**src/rtl/sram_bank_if.sv**
```systemverilog
// sram_bank_if: request/response and array-phase signals of the SRAM bank controller
interface sram_bank_if #(
  parameter int DATA_W = 8,
  parameter int ADDR_W = 4,
  parameter int DEPTH  = 16
);
  logic              req_valid;
  logic              req_ready;
  logic              req_we;
  logic [ADDR_W-1:0] req_addr;
  logic [DATA_W-1:0] req_wdata;
  logic              rsp_valid;
  logic [DATA_W-1:0] rsp_rdata;
  logic [DEPTH-1:0]  wl;
  logic              rd_pulse;
  logic              wr_pulse;
  logic              rsp_perr;
  modport master (
    output req_valid, req_we, req_addr, req_wdata,
    input  req_ready, rsp_valid, rsp_rdata, wl, rd_pulse, wr_pulse, rsp_perr
  );
  modport slave (
    input  req_valid, req_we, req_addr, req_wdata,
    output req_ready, rsp_valid, rsp_rdata, wl, rd_pulse, wr_pulse, rsp_perr
  );
endinterface

```
**src/rtl/sram_bank_ctrl.sv**
```systemverilog
// sram_bank_ctrl: DEPTH x DATA_W SRAM bank with precharge/access/release sequencer; SRAM_PARITY_EN adds per-word even parity
module sram_bank_ctrl #(
  parameter int DATA_W    = 8,
  parameter int ADDR_W    = 4,
  parameter int DEPTH     = 16,
  parameter int PULSE_CYC = 1
) (
  input logic      clk,
  input logic      rst_n,
  sram_bank_if.slave bus
);
  localparam logic [1:0] IDLE    = 2'd0;
  localparam logic [1:0] PRECH   = 2'd1;
  localparam logic [1:0] ACCESS  = 2'd2;
  localparam logic [1:0] RELEASE = 2'd3;
  localparam int CNT_W = PULSE_CYC > 1 ? $clog2(PULSE_CYC) : 1;
  localparam logic [CNT_W-1:0] CNT_LAST = CNT_W'(PULSE_CYC - 1);
  localparam logic [ADDR_W:0] DEPTH_A = (ADDR_W + 1)'(DEPTH);
  logic [1:0]        state_q, state_d;
  logic [CNT_W-1:0]  cnt_q, cnt_d;
  logic              we_q;
  logic [ADDR_W-1:0] addr_q;
  logic [DATA_W-1:0] wdata_q, rdata_q, sense;
  logic [DATA_W-1:0] true_q [DEPTH];
  logic [DATA_W-1:0] bar_q  [DEPTH];
  logic              fire, access, done, in_rng;
  assign fire   = bus.req_valid && bus.req_ready;
  assign access = state_q == ACCESS;
  assign done   = access && cnt_q == CNT_LAST;
  assign in_rng = {1'b0, addr_q} < DEPTH_A;
  // differential sense: a healthy cell has bar = ~true, so this yields the true rail
  assign sense  = in_rng ? (true_q[addr_q] & ~bar_q[addr_q]) : '0;
  assign bus.req_ready = state_q == IDLE;
  assign bus.rsp_valid = state_q == RELEASE;
  assign bus.rsp_rdata = rdata_q;
  assign bus.rd_pulse  = access && !we_q;
  assign bus.wr_pulse  = access && we_q;
  assign bus.wl        = (access && in_rng) ? (DEPTH'(1) << addr_q) : '0;
  // sequencer next state and ACCESS pulse-width counter
  always_comb begin
    state_d = state_q == IDLE   ? (fire ? PRECH : IDLE) :
              state_q == PRECH  ? ACCESS :
              state_q == ACCESS ? (done ? RELEASE : ACCESS) : IDLE;
    cnt_d   = (access && !done) ? cnt_q + 1'b1 : '0;
  end
  // control state, latched request and read-data register
  always_ff @(posedge clk or negedge rst_n) begin
    if (!rst_n) begin
      state_q <= IDLE;
      cnt_q   <= '0;
      we_q    <= 1'b0;
      addr_q  <= '0;
      wdata_q <= '0;
      rdata_q <= '0;
    end else begin
      state_q <= state_d;
      cnt_q   <= cnt_d;
      if (fire) begin
        we_q    <= bus.req_we;
        addr_q  <= bus.req_addr;
        wdata_q <= bus.req_wdata;
      end
      if (done && !we_q) rdata_q <= sense;
    end
  end
  // cell array: commits on the falling edge of wr_pulse, out-of-range writes dropped
  always_ff @(posedge clk or negedge rst_n) begin
    if (!rst_n) begin
      for (int i = 0; i < DEPTH; i++) begin
        true_q[i] <= '0;
        bar_q[i]  <= '1;
      end
    end else if (done && we_q && in_rng) begin
      true_q[addr_q] <= wdata_q;
      bar_q[addr_q]  <= ~wdata_q;
    end
  end
`ifdef SRAM_PARITY_EN
  logic par_q [DEPTH];
  logic perr_q;
  // parity bit stored with the word; checked against sensed data on read completion
  always_ff @(posedge clk or negedge rst_n) begin
    if (!rst_n) begin
      for (int i = 0; i < DEPTH; i++) par_q[i] <= 1'b0;
      perr_q <= 1'b0;
    end else if (done) begin
      if (we_q && in_rng) par_q[addr_q] <= ^wdata_q;
      perr_q <= !we_q && in_rng && (par_q[addr_q] != ^sense);
    end
  end
  assign bus.rsp_perr = bus.rsp_valid && perr_q;
`else
  assign bus.rsp_perr = 1'b0;
`endif
endmodule

```
**src/flat_wrapper.sv**
```systemverilog
// flat-port wrapper written by rule: the top's interface ports become plain ports
module sram_bank_ctrl_flat 
#(
  parameter int DATA_W    = 8,
  parameter int ADDR_W    = 4,
  parameter int DEPTH     = 16,
  parameter int PULSE_CYC = 1
)
  (clk, rst_n, bus_req_valid, bus_req_we, bus_req_addr, bus_req_wdata, bus_req_ready, bus_rsp_valid, bus_rsp_rdata, bus_wl, bus_rd_pulse, bus_wr_pulse, bus_rsp_perr);
  sram_bank_if #(.DATA_W(DATA_W), .ADDR_W(ADDR_W), .DEPTH(DEPTH)) bus_i ();
  input logic clk;
  input logic rst_n;
  input wire logic [$bits(bus_i.req_valid)-1:0] bus_req_valid;
  input wire logic [$bits(bus_i.req_we)-1:0] bus_req_we;
  input wire logic [$bits(bus_i.req_addr)-1:0] bus_req_addr;
  input wire logic [$bits(bus_i.req_wdata)-1:0] bus_req_wdata;
  output wire logic [$bits(bus_i.req_ready)-1:0] bus_req_ready;
  output wire logic [$bits(bus_i.rsp_valid)-1:0] bus_rsp_valid;
  output wire logic [$bits(bus_i.rsp_rdata)-1:0] bus_rsp_rdata;
  output wire logic [$bits(bus_i.wl)-1:0] bus_wl;
  output wire logic [$bits(bus_i.rd_pulse)-1:0] bus_rd_pulse;
  output wire logic [$bits(bus_i.wr_pulse)-1:0] bus_wr_pulse;
  output wire logic [$bits(bus_i.rsp_perr)-1:0] bus_rsp_perr;
  assign bus_i.req_valid = bus_req_valid;
  assign bus_i.req_we = bus_req_we;
  assign bus_i.req_addr = bus_req_addr;
  assign bus_i.req_wdata = bus_req_wdata;
  assign bus_req_ready = bus_i.req_ready;
  assign bus_rsp_valid = bus_i.rsp_valid;
  assign bus_rsp_rdata = bus_i.rsp_rdata;
  assign bus_wl = bus_i.wl;
  assign bus_rd_pulse = bus_i.rd_pulse;
  assign bus_wr_pulse = bus_i.wr_pulse;
  assign bus_rsp_perr = bus_i.rsp_perr;
  sram_bank_ctrl #(.DATA_W(DATA_W), .ADDR_W(ADDR_W), .DEPTH(DEPTH), .PULSE_CYC(PULSE_CYC)) u_core (.clk(clk), .rst_n(rst_n), .bus(bus_i));
endmodule
```
**config.mk**
```make
export PLATFORM = ihp-sg13g2
export DESIGN_NAME = sram_bank_ctrl_flat
export DESIGN_NICKNAME = d
export VERILOG_FILES = /design/src/rtl/sram_bank_if.sv /design/src/rtl/sram_bank_ctrl.sv /design/src/flat_wrapper.sv
export SDC_FILE = /design/constraint.sdc
export NUM_CORES = 1
export LEC_CHECK = 0
export BUFFER_PORTS_ARGS = -buffer_cell sg13g2_buf_2
export CAP_MARGIN = 20
export CORE_AREA = 22 22 218 221
export DETAILED_ROUTE_END_ITERATION = 10
export DIE_AREA = 0 0 240 243
export PLACE_DENSITY = 0.82
export REMOVE_ABC_BUFFERS = 1
export SLEW_MARGIN = 20
export SYNTH_ARGS = -nofsm -noshare
export SYNTH_HDL_FRONTEND = slang
export SYNTH_SLANG_ARGS = --single-unit
```
**constraint.sdc**
```tcl
create_clock -name clk -period 1.8 [get_ports clk]
set_clock_uncertainty 0.05 [all_clocks]
set_input_delay 0.27 -clock clk [delete_from_list [all_inputs] [get_ports clk]]
set_output_delay 0.27 -clock clk [all_outputs]
set_load 0.01 [all_outputs]
```
-- Word level (Yosys, flattened, before mapping)
Index checks and enable logic that the tools add are counted.
- bits in registers: 280
- input port bits: 16
- output and inout bits: 29
- word-level logic and storage cells: 78
- $add $sub $neg: 1
- $lt $le $gt $ge: 2
- equality and inequality tests: 3
- shift operators: 1
- muxes and demuxes: 17
- bitwise gates (word level): 5
- reductions and logical operators: 11
- operator list (cell ; count):
    $bwmux W128 ; 2
    $bmux W8 S4 ; 2
    $mux W8 ; 5
    $demux W8 S4 ; 1
    $mux W16 ; 1
    $not A8 Y8 ; 2
    $shl A1 B4 Y16 const A ; 1
    $and A8 B8 Y8 ; 1
    $logic_and A1 B1 Y1 ; 8
    $mux W2 ; 3
    $ge A5 B5 Y1 const B ; 1
    $lt A5 B1 Y1 const B ; 1
    $not A4 Y5 ; 1
    $eq A2 B2 Y1 const B ; 2
    $mux W1 ; 3
    $eq A2 B1 Y1 const B ; 1
    $logic_not A1 Y1 ; 2
    $logic_not A2 Y1 ; 1
    $add A1 B1 Y1 const B ; 1
    $not A1 Y1 ; 1

-- Longest topological paths before layout
Gate-level depths: netlist (run 1).
- word-level depth: 6
- gate-level depth with buffers: 8
- depth with buffers taken out: 4

-- Least setup slack after synthesis (run 1)
No wires, ideal clock.
- path kind: reg-to-reg
- from: register u_core.state_q[1]
- to: register u_core.bar_q[117] (netlist name)
- library setup time: 0.122 ns
- arrival: 1.073 ns
- required time: 1.628 ns
- path slack: 0.554 ns
- stages on the path, launching flop included: 9
- path buffers: 4
- period minus slack after synthesis: 1.246 ns
- cells stage by stage: dfrbpq_1 buf_8 nor2b_2 buf_8 nand4_1 nor2_1 buf_8 buf_16 mux2_1
- word-level cells in the longest chain between the ends: 3
- RTL lines (element ; RTL line ; RTL):
    start: declaration ; sram_bank_ctrl.sv:19 ; logic [1:0] state_q, state_d;
    start signal: assignment ; sram_bank_ctrl.sv:56 ; state_q <= state_d;
    $eq A2 B2 Y1 ; sram_bank_ctrl.sv:28 ; assign access = state_q == ACCESS;
    $logic_and A1 B1 Y1 ; sram_bank_ctrl.sv:29 ; assign done = access && cnt_q == CNT_LAST;
    $logic_and A1 B1 Y1 ; sram_bank_ctrl.sv:73 ; end else if (done && we_q && in_rng) begin
    end signal: indexed assignment ; sram_bank_ctrl.sv:75 ; bar_q[addr_q] <= ~wdata_q;
    end: declaration ; sram_bank_ctrl.sv:25 ; logic [DATA_W-1:0] bar_q [DEPTH];
No other way between the ends.
A chain may end at the register's enable or synchronous reset.

-- Worst setup path after layout (run 1)
- from: register u_core.state_q[1]
- to: output port bus_wl[8]
- word-level cells in the longest chain between the ends: 2
- RTL lines (element ; RTL line ; RTL):
    $eq A2 B2 Y1 ; sram_bank_ctrl.sv:28 ;
    $mux W16 ; sram_bank_ctrl.sv:38 ; assign bus.wl = (access && in_rng) ? (DEPTH'(1) << addr_q) : '0;
    end: declaration ; flat_wrapper.sv:20 ; output wire logic [$bits(bus_i.wl)-1:0] bus_wl;
No other way between the ends.

==> results of run 1 <==
power by group through the flow:
| stage | logic, uW | registers (uW) | clock network [uW] |
|---|---|---|---|
| 4_1_cts | 4400 | 13100 | 5370 |
| 6_report | 4410 | 13100 | 5340 |
| 3_3_place_gp | 4220 | 13100 | 0 |
| 5_1_grt | 4830 | 13300 | 5580 |
| 2_1_floorplan | 2590 | 13200 | 0 |
| 3_5_place_dp | 4370 | 13200 | 0 |
how the worst max path moves through the flow:
stage	start	end	slack, ns	cells after the start
floorplan	u_core.addr_q[0]	u_core.bar_q[104]	-0.62	4
global placement	u_core.state_q[1]	u_core.bar_q[1]	0.19	5
detailed placement	u_core.state_q[1]	u_core.true_q[14]	0.18	6
CTS	u_core.state_q[1]	bus_wl[10]	0.05	6
global route	u_core.addr_q[0]	u_core.bus.rsp_rdata[6]	0.003	7
finish	u_core.state_q[1]	bus_wl[8]	0.09	6
repair_timing:
item / in CTS / in global routing
pin swaps: 0 / 4
setup endpoints to repair: 1 / 8
setup buffers: 0 / 5
gates resized for setup: 1 / 0
final cells by class:
type / instances / area, sq um
clock buffers: 49 / 2030
clock inverters: 1 / 5.44
fillers: 1645 / 12900
tie cells: 1 / 7.26
flip-flops and latches: 279 / 13700
repair buffers: 240 / 1960
multi-input cells: 553 / 7880
inverters: 5 / 30.8
flip-flops by register name, summed over array words and instances (netlist names):
register              cells
u_core.addr_q             4
u_core.bar_q            128
u_core.bus.rsp_rdata      8
u_core.state_q            2
u_core.true_q           128
u_core.wdata_q            8
u_core.we_q               1
stage by stage:
stage	power, uW	TNS [ns]
floorplan	15800	-118.40
global placement	17300	0
detailed placement	17500	0
CTS	22900	0
global route	23800	0
finish	22900	0
kinds of logic (layout without fill, tap and decap cells):
family / count (synthesis) / in the layout / share of synthesized area
other: 1 / 1 / 0.000314
xor gates and xnor gates: 1 / 1 / 0.000629
AOI/OAI and AO/OA: 38 / 38 / 0.0181
DFF: 279 / 279 / 0.592
buffers and inverters: 100 / 295 / 0.0666
and+or+nand+nor: 237 / 237 / 0.0978
muxes: 277 / 277 / 0.225
cells in the mapped netlist, drive strengths merged:
| cell type | count |
|---|---|
| mux4 | 8 |
| a221oi | 8 |
| o21ai | 22 |
| nand3 | 88 |
| tielo | 1 |
| and2 | 34 |
| xor2 | 1 |
| dfrbpq | 279 |
| nor3 | 1 |
| nor4 | 2 |
| nand4 | 19 |
| nand2 | 10 |
| buf | 95 |
| inv | 5 |
| nor2b | 3 |
| nand3b | 39 |
| mux2 | 269 |
| a21o | 8 |
| and4 | 1 |
| nor2 | 39 |
| nand2b | 1 |
worst register-to-register path, stage delays in order (launching register included):
cell	delay [ns]
dfrbpq_1	0.27
buf_1	0.21
buf_1	0.21
buf_1	0.22
nand3_1	0.13
nand3_1	0.08
nand4_1	0.19
a221oi_1	0.16
per-layer routing:
metal / track usage / vias up / wire length (um)
Metal1: - / 3939 / -
Metal2: 0.215 / 3435 / 19600
Metal3: 0.128 / 189 / 15600
Metal4: 0.00281 / 6 / 1350
Metal5: 0 / - / 45
==> flow_summary.json, run 1 <==
{
  "drv_slew": 0,
  "synth.distinct_cells": 28,
  "areaGrowthSynthToFinish_pct": 10.8,
  "wl_per_cell_um": 32.4,
  "period_minus_slack_ns": 1.71,
  "p_int_uw": 18000,
  "finalSetupViolations": 0,
  "p_switching_uw": 4880,
  "start_util": 0.600,
  "hpwlAfterDp_um": 27300,
  "min_to": "u_core.state_q[0]",
  "grt_first_pass_wirelength_um": 57700,
  "powerDensity_nw_per_um2": 894,
  "cap_violations": 0,
  "hold_depth": 3,
  "critical-path-top-delay-family": "simple AND/OR/NAND/NOR gates",
  "gp_congestion": 0.485,
  "grt_pass1_vias": 8179,
  "drt-total-wl_um": 36600,
  "slowest_delay_ns": 0.23,
  "setup_ws_ns": 0.0908,
  "rsz0062_at_grt": "no",
  "grt_max_degree": 9,
  "worstReg2RegStart": "u_core.addr_q[0]",
  "max_clock_freq_mhz": 585,
  "synth_area_leaders": "dfrbpq_1 59%, mux2_1 21%, nand3_1 3.5%, buf_16 2.4%, nand3b_1 2.1%",
  "tritoncts": "done",
  "die_y_um": 243,
  "slew_headroom": 0.852,
  "die_area_sq_um": 58300,
  "tap_cells": 0,
  "hold_path.startpoint": "bus_req_valid",
  "hold_violations": 0,
  "synth_top_area_frac": 0.592,
  "clk_pin_slew_worst_paths_ns": 0.03,
  "final_cell_count_no_fill": 1128,
  "rrSetupSlack_ns": 0.14,
  "diodes": 0,
  "worstRegToRegCells": 7,
  "critical_path.max_fanout": 8,
  "drt_iter0_drc": 447,
  "clk_latency_ns": 0.30,
  "drc": 0,
  "crit_path_frequent_cell": "buf_1",
  "ant_nets": 0,
  "clk_path_buf_depth": 3,
  "synth.avg_cell_area_sq_um": 24.7,
  "h-tree-depth": 3,
  "swShare": 0.214,
  "grt-ovfl-total": 0,
  "seq_area_frac_synth": 0.592,
  "cts_buffers": 44,
  "worst_pin_slew_ns": 0.372,
  "crit_path_end_kind": "output port",
  "whs_ns": 0.113,
  "sequentialPowerShare": 0.574,
  "fanout_violations": 0,
  "slowest_stage": "dfrbpq_1",
  "cts_root_buf": "buf_8",
  "cts_sinks": 279,
  "synth_top_cell_by_area": "dfrbpq_1",
  "dr.pass1.iters": 5,
  "numPortBuffers": 43,
  "pin_count": 45,
  "p_comb_frac": 0.193,
  "syn_inst": 933,
  "die_x_um": 240,
  "mostFrequentLayoutCells": "279 x dfrbpq_1, 269 x mux2_1, 165 x buf_1, 88 x nand3_1, 66 x buf_2",
  "layout_commonest_cell": "dfrbpq_1",
  "r2r-end": "u_core.bus.rsp_rdata[0]",
  "coreArea_sq_um": 38500,
  "vias_per_cell": 6.71,
  "num_vias": 7569,
  "final_core_util": 0.664,
  "rows": 52,
  "p_clk_frac": 0.234,
  "cp-start-kind": "flip-flop",
  "hold_buffers": 0,
  "netlist_area_sq_um": 23100,
  "cp_num_buf_inv": 3,
  "synth_seq_cells": 279,
  "dpl_cell_area_sq_um": 23500,
  "layout-drive-gt1-share": 0.115,
  "synth_warnings": 1,
  "final_cell_area_sq_um": 25600,
  "crit_required_ns": 1.48,
  "globalRouteTotalUtil": 0.0838,
  "peakVddDrop_mv": 11.8,
  "status": "finished clean",
  "fin_crit_sh": 0.950,
  "dpl.cell_count": 1073,
  "critical_path_class": "reg2out",
  "min_path_type": "in2reg",
  "grt_antenna_before_repair": 0,
  "arrival_ns": 1.39,
  "path_cells": "nor2b_2 -> buf_1 -> nand3_1 -> buf_1 -> nor2_2 -> buf_2",
  "place_ws_ns": 0.179,
  "p_leak_uw": 1.00,
  "fin_nets": 1140
}
Note: power is estimated with default switching activity, not from simulation.
==> run 2: changes to the inputs <==
--- a/config.mk
+++ b/config.mk
@@ -11,6 +11,7 @@
 export DETAILED_ROUTE_END_ITERATION = 10
 export DIE_AREA = 0 0 240 243
 export PLACE_DENSITY = 0.82
+export RECOVER_POWER = 25
 export REMOVE_ABC_BUFFERS = 1
 export SLEW_MARGIN = 20
 export SYNTH_ARGS = -nofsm -noshare
==> flow_summary.json, run 2 (same netlist as run 1, synthesis figures left out) <==
{
  "grt_antenna_before_repair": 0,
  "gp_congestion": 0.485,
  "cp-start-kind": "flip-flop",
  "hpwlAfterDp_um": 27300,
  "peakVddDrop_mv": 11.8,
  "worst_pin_slew_ns": 0.367,
  "fin_crit_sh": 0.939,
  "numPortBuffers": 43,
  "startpoint": "u_core.state_q[1]",
  "max_clock_freq_mhz": 592,
  "top_layer_used": "Metal5",
  "status": "finished clean",
  "swShare": 0.214,
  "sequentialPowerShare": 0.574,
  "hold_path.startpoint": "bus_req_valid",
  "crit_required_ns": 1.48,
  "ant_nets": 0,
  "grt-ovfl-total": 0,
  "die_y_um": 243,
  "dr.pass1.iters": 5,
  "num-fill-cells": 1647,
  "seq_area_sq_um": 13700,
  "clk_path_buf_depth": 3,
  "p_leak_uw": 1.00,
  "die_area_sq_um": 58300,
  "h-tree-depth": 3,
  "start_util": 0.600,
  "areaGrowthSynthToFinish_pct": 10.7,
  "crit_path_end_kind": "output port",
  "dpl.cell_count": 1073,
  "cts_root_buf": "buf_8",
  "place_ws_ns": 0.179,
  "cp_num_buf_inv": 3,
  "period_minus_slack_ns": 1.69,
  "p_comb_frac": 0.193,
  "worstReg2RegStart": "u_core.addr_q[0]",
  "hold_violations": 0,
  "slew_headroom": 0.853,
  "clk_latency_ns": 0.30,
  "coreArea_sq_um": 38500,
  "setup_ws_ns": 0.110,
  "hold_buffers": 0,
  "grt_max_degree": 9,
  "drv_slew": 0,
  "tns_ns": 0,
  "clk_pin_slew_worst_paths_ns": 0.03,
  "fanout_violations": 0,
  "grt_pass1_vias": 8179,
  "arrival_ns": 1.37,
  "cts_sinks": 279,
  "tap_cells": 0,
  "drt-total-wl_um": 36500,
  "crit_path_frequent_cell": "buf_1",
  "grt_first_pass_wirelength_um": 57700,
  "critical-path-top-delay-family": "simple AND/OR/NAND/NOR gates",
  "cts_buffers": 44,
  "layout_commonest_cell": "dfrbpq_1",
  "biggestRegsByFlops": "u_core.bar_q: 128 flops, u_core.true_q: 128 flops",
  "die_x_um": 240,
  "dr_wl_metal3_um": 15600,
  "metal2_length_um": 19700,
  "diodes": 0,
  "p_switching_uw": 4880,
  "layout-drive-gt1-share": 0.110,
  "rsz0062_at_grt": "no",
  "wl_metal4_um": 1220,
  "p_int_uw": 18000,
  "powerDensity_nw_per_um2": 894,
  "path_cells": "nor2b_2 -> buf_1 -> nand4_1 -> buf_1 -> nor2_1 -> buf_2",
  "slowest_delay_ns": 0.23,
  "p_clk_frac": 0.234,
  "multiInputGateArea_sq_um": 7880,
  "dpl_cell_area_sq_um": 23500,
  "num_vias": 7551,
  "critical_path_class": "reg2out",
  "finalSetupViolations": 0,
  "drt_iter0_drc": 434,
  "min_path_type": "in2reg",
  "drc": 0,
  "critical_path.max_fanout": 8,
  "rows": 52,
  "slowest_stage": "dfrbpq_1",
  "globalRouteTotalUtil": 0.0838,
  "final_cell_count_no_fill": 1128,
  "pin_count": 45,
  "final_cell_area_sq_um": 25600,
  "cap_violations": 0,
  "vias_per_cell": 6.69,
  "fin_nets": 1140,
  "tritoncts": "done",
  "wl_per_cell_um": 32.4,
  "mostFrequentLayoutCells": "279 x dfrbpq_1, 269 x mux2_1, 171 x buf_1, 88 x nand3_1, 61 x buf_2"
}
-- run 2: cell types whose count changed in the layout (fill, tap and decap cells not counted) --
cell,before,now
buf_8,13,12
buf_1,165,171
buf_2,66,61
-- run 2: worst reg2reg max path, delay by kind of cell (launching register included) --
kind / cells / stage delay, ns
buffers and inverters: 3 / 0.63
flip-flops: 1 / 0.27
AND/OR/NAND/NOR: 3 / 0.41
AO/OA/AOI/OAI: 1 / 0.16
-- run 2: repair_timing --
item	in CTS	in global routing
setup endpoints to repair	1	8
gates resized for setup	1	0
pin swaps	0	4
setup buffers	0	5
-- run 2: final timing paths --
check | end | slack (ns) | cells past startpoint
worst max-delay path | bus_wl[3] | 0.11 | 6
worst min-delay path | u_core.state_q[0] | 0.11 | 3
worst max register to register | u_core.bus.rsp_rdata[0] | 0.14 | 7
worst min register to register | u_core.true_q[108] | 0.26 | 1
max in group asynchronous | u_core.true_q[43] | 0.63 | 4
min in group asynchronous | u_core.bar_q[104] | 0.47 | 2
-- run 2: final cells by class --
cell class                 count  area share
multi-input combinational    553       0.308
inverter                       5     0.00121
clock inverter                 1    0.000213
clock buffer                  49      0.0793
timing repair buffer         240      0.0758
sequential                   279       0.535
tie                            1    0.000284
-- run 2: metrics by stage --
stage	utilization	hold WS (ns)	total power, uW
finish	0.664	0.112	22900
global route	0.664	0.0819	23800
CTS	0.664	0.0919	22900
detailed placement	0.611	0.259	17500
global placement	0.611	0.257	17300
floorplan	-	0.246	15800
-- run 2: metal layers --
metal / up-vias / global-route usage
Metal5: - / 0
Metal4: 2 / 0.00281
Metal3: 172 / 0.128
Metal2: 3438 / 0.215
Metal1: 3939 / -
-- run 2: power groups by stage --
stage                     Clock (uW)  Sequential (uW)  Combinational [uW]
after floorplan                    0            13200                2590
after global placement             0            13100                4220
after detailed placement           0            13200                4370
after CTS                       5370            13100                4400
after global routing            5580            13300                4820
final                           5340            13100                4400
==> run 3: changes to the inputs <==
--- a/config.mk
+++ b/config.mk
@@ -5,12 +5,14 @@
 export SDC_FILE = /design/constraint.sdc
 export NUM_CORES = 1
 export LEC_CHECK = 0
+export ABC_AREA = 1
 export BUFFER_PORTS_ARGS = -buffer_cell sg13g2_buf_2
 export CAP_MARGIN = 20
-export CORE_AREA = 22 22 218 221
+export CORE_AREA = 18 18 216 219
+export CTS_CLUSTER_SIZE = 6
 export DETAILED_ROUTE_END_ITERATION = 10
-export DIE_AREA = 0 0 240 243
-export PLACE_DENSITY = 0.82
+export DIE_AREA = 0 0 234 237
+export PLACE_DENSITY = 0.81
 export RECOVER_POWER = 25
 export REMOVE_ABC_BUFFERS = 1
 export SLEW_MARGIN = 20
==> flow_summary.json, run 3 <==
{
  "status": "finished clean",
  "yosysMostFrequentCell": "dfrbpq_1",
  "slowest_stage": "dfrbpq_1",
  "synth_top_area_frac": 0.582,
  "layout_commonest_cell": "dfrbpq_1",
  "globalRouteTotalUtil": 0.118,
  "synth_flop_cell": "dfrbpq_1",
  "final_cell_area_sq_um": 27300,
  "fin_crit_sh": 0.958,
  "crit_path_end_kind": "output port",
  "slowest_delay_ns": 0.23,
  "start_util": 0.605,
  "layout-drive-gt1-share": 0.0914,
  "tap_cells": 0,
  "vias_per_cell": 6.29,
  "biggestRegsByFlops": "u_core.bar_q: 128 flops, u_core.true_q: 128 flops",
  "dpl_cell_area_sq_um": 24900,
  "gp_congestion": 0.480,
  "syn_inst": 1522,
  "worst_pin_slew_ns": 0.341,
  "cp-start-kind": "flip-flop",
  "numPortBuffers": 43,
  "min_path_type": "in2reg",
  "drt-total-wl_um": 49200,
  "cap_violations": 0,
  "tritoncts": "done",
  "mostFrequentLayoutCells": "279 x dfrbpq_1, 276 x o21ai_1, 272 x nand2_1, 254 x inv_1, 210 x buf_1",
  "max_clock_freq_mhz": 580,
  "die_x_um": 234,
  "synth.avg_cell_area_sq_um": 15.4,
  "fin_nets": 1778,
  "grt_antenna_before_repair": 0,
  "areaGrowthSynthToFinish_pct": 16.3,
  "hold_buffers": 0,
  "pin_count": 45,
  "diodes": 0,
  "cts_root_buf": "buf_8",
  "die_area_sq_um": 55500,
  "grt_max_degree": 9,
  "cts_sinks": 279,
  "rsz0062_at_grt": "no",
  "ant_nets": 0,
  "synth_seq_cells": 279,
  "synth.distinct_cells": 25,
  "num_vias": 11083,
  "slew_headroom": 0.864,
  "clk_pin_slew_worst_paths_ns": 0.02,
  "netlist_area_sq_um": 23500,
  "cts_buffers": 56,
  "clk_path_buf_depth": 3,
  "peakVddDrop_mv": 17.3,
  "coreArea_sq_um": 38900,
  "metal2_length_um": 25100,
  "h-tree-depth": 3,
  "drc": 0,
  "dpl.cell_count": 1700,
  "crit_required_ns": 1.48,
  "synth_warnings": 1,
  "arrival_ns": 1.40,
  "rows": 52,
  "clk_latency_ns": 0.32,
  "wl_metal4_um": 3210,
  "grt-ovfl-total": 0,
  "drv_slew": 0,
  "die_y_um": 237,
  "netlist_top_cells_count": "279 x dfrbpq_1, 276 x o21ai_1, 274 x nand2_1",
  "synth_top_cell_by_area": "dfrbpq_1",
  "grt_first_pass_wirelength_um": 76300,
  "hpwlAfterDp_um": 36700,
  "dr.pass1.iters": 5,
  "path_cells": "buf_1 -> nand2_2 -> buf_4 -> nor3_1 -> buf_2",
  "wl_per_cell_um": 27.9,
  "fanout_violations": 0,
  "critical_path.max_fanout": 8,
  "hold_violations": 0,
  "drt_iter0_drc": 902,
  "critical_path_class": "reg2out",
  "powerDensity_nw_per_um2": 904,
  "grt_pass1_vias": 10896,
  "finalSetupViolations": 0,
  "period_minus_slack_ns": 1.72,
  "synth_area_leaders": "dfrbpq_1 58%, o21ai_1 11%, nand2_1 8.5%, inv_1 5.9%, nor2_1 3.9%",
  "dr_wl_metal3_um": 20800,
  "p_leak_uw": 0.926,
  "seq_area_frac_synth": 0.582,
  "final_cell_count_no_fill": 1762
}
-- run 3: cell count changes after synthesis, moves of 13 or more --
| cell | previous run | this run |
|---|---|---|
| nand4_1 | 19 | 1 |
| a21oi_1 | 0 | 47 |
| mux2_1 | 269 | 0 |
| nand3b_1 | 39 | 0 |
| buf_8 | 20 | 6 |
| buf_2 | 10 | 43 |
| inv_1 | 3 | 255 |
| nand2_1 | 8 | 274 |
| o21ai_1 | 22 | 276 |
| a22oi_1 | 0 | 27 |
| nand3_1 | 88 | 75 |
| and2_1 | 34 | 7 |
| nor2_1 | 39 | 127 |
-- run 3: worst paths after layout --
kind,startpoint,end,slack (ns),cells past startpoint
max,u_core.addr_q[0],bus_wl[9],0.08,5
min,bus_req_addr[2],u_core.addr_q[2],0.08,3
max reg2reg,u_core.state_q[1],u_core.true_q[100],0.17,7
min reg2reg,u_core.bar_q[53],u_core.bar_q[53],0.24,2
max in group asynchronous,rst_n,u_core.bar_q[65],0.60,4
min in group asynchronous,rst_n,u_core.true_q[117],0.38,2
-- run 3: cell type report --
type / instances / area, sq um
timing repair buffer: 283 / 2370
multi-input combinational: 883 / 7460
clock buffer: 58 / 2410
fill: 1700 / 11500
tie: 1 / 7.26
inverter: 258 / 1410
sequential: 279 / 13700
-- run 3: logic make-up (layout without fill, tap and decap cells) --
kind of cell	after synthesis	in the layout	share of synthesized area
and+or+nand+nor	532	532	0.179
AOI/OAI and AO/OA	350	350	0.137
other	1	1	0.000309
buffers and inverters	359	599	0.102
xor gates and xnor gates	1	1	0.000618
DFF	279	279	0.582
-- run 3: report_power, final --
| part | switching (uW) | internal, uW | total [uW] |
|---|---|---|---|
| clock | 1950 | 4250 | 6200 |
| sequential | 840 | 11900 | 12800 |
| combinational | 3650 | 2070 | 5720 |
| total | 6450 | 18300 | 24700 |
-- run 3: worst max-delay path: cells and delay by family, from the launching register on --
family / cells / cell delay, ns
and+or+nand+nor: 2 / 0.38
buffers and inverters: 3 / 0.47
DFF: 1 / 0.23
-- run 3: metrics by stage --
step | utilization | power, uW | setup TNS (ns) | worst slack, ns | hold slack (ns)
6_report | 0.703 | 24700 | 0 | 0.0756 | 0.0803
5_1_grt | 0.703 | 25700 | 0 | 0.00200 | 0.0512
4_1_cts | 0.702 | 24600 | 0 | 0.00962 | 0.0575
3_5_place_dp | 0.640 | 18300 | 0 | 0.164 | 0.236
3_3_place_gp | 0.640 | 18100 | 0 | 0.238 | 0.229
2_1_floorplan | - | 15900 | -125.98 | -0.976 | 0.216
-- run 3: routing by layer --
layer   vias to the layer above  track usage  share of wire
Metal1                     5498            -              -
Metal2                     5102        0.305           0.51
Metal3                      483        0.178           0.42
Metal4                        0      0.00382          0.065
Metal5                        -            0              0
-- run 3: what timing repair did --
| action | 4_1_cts | 5_1_grt |
|---|---|---|
| setup buffers | 0 | 4 |
| gates resized for setup | 0 | 6 |
| endpoints found under the setup margin | 0 | 11 |
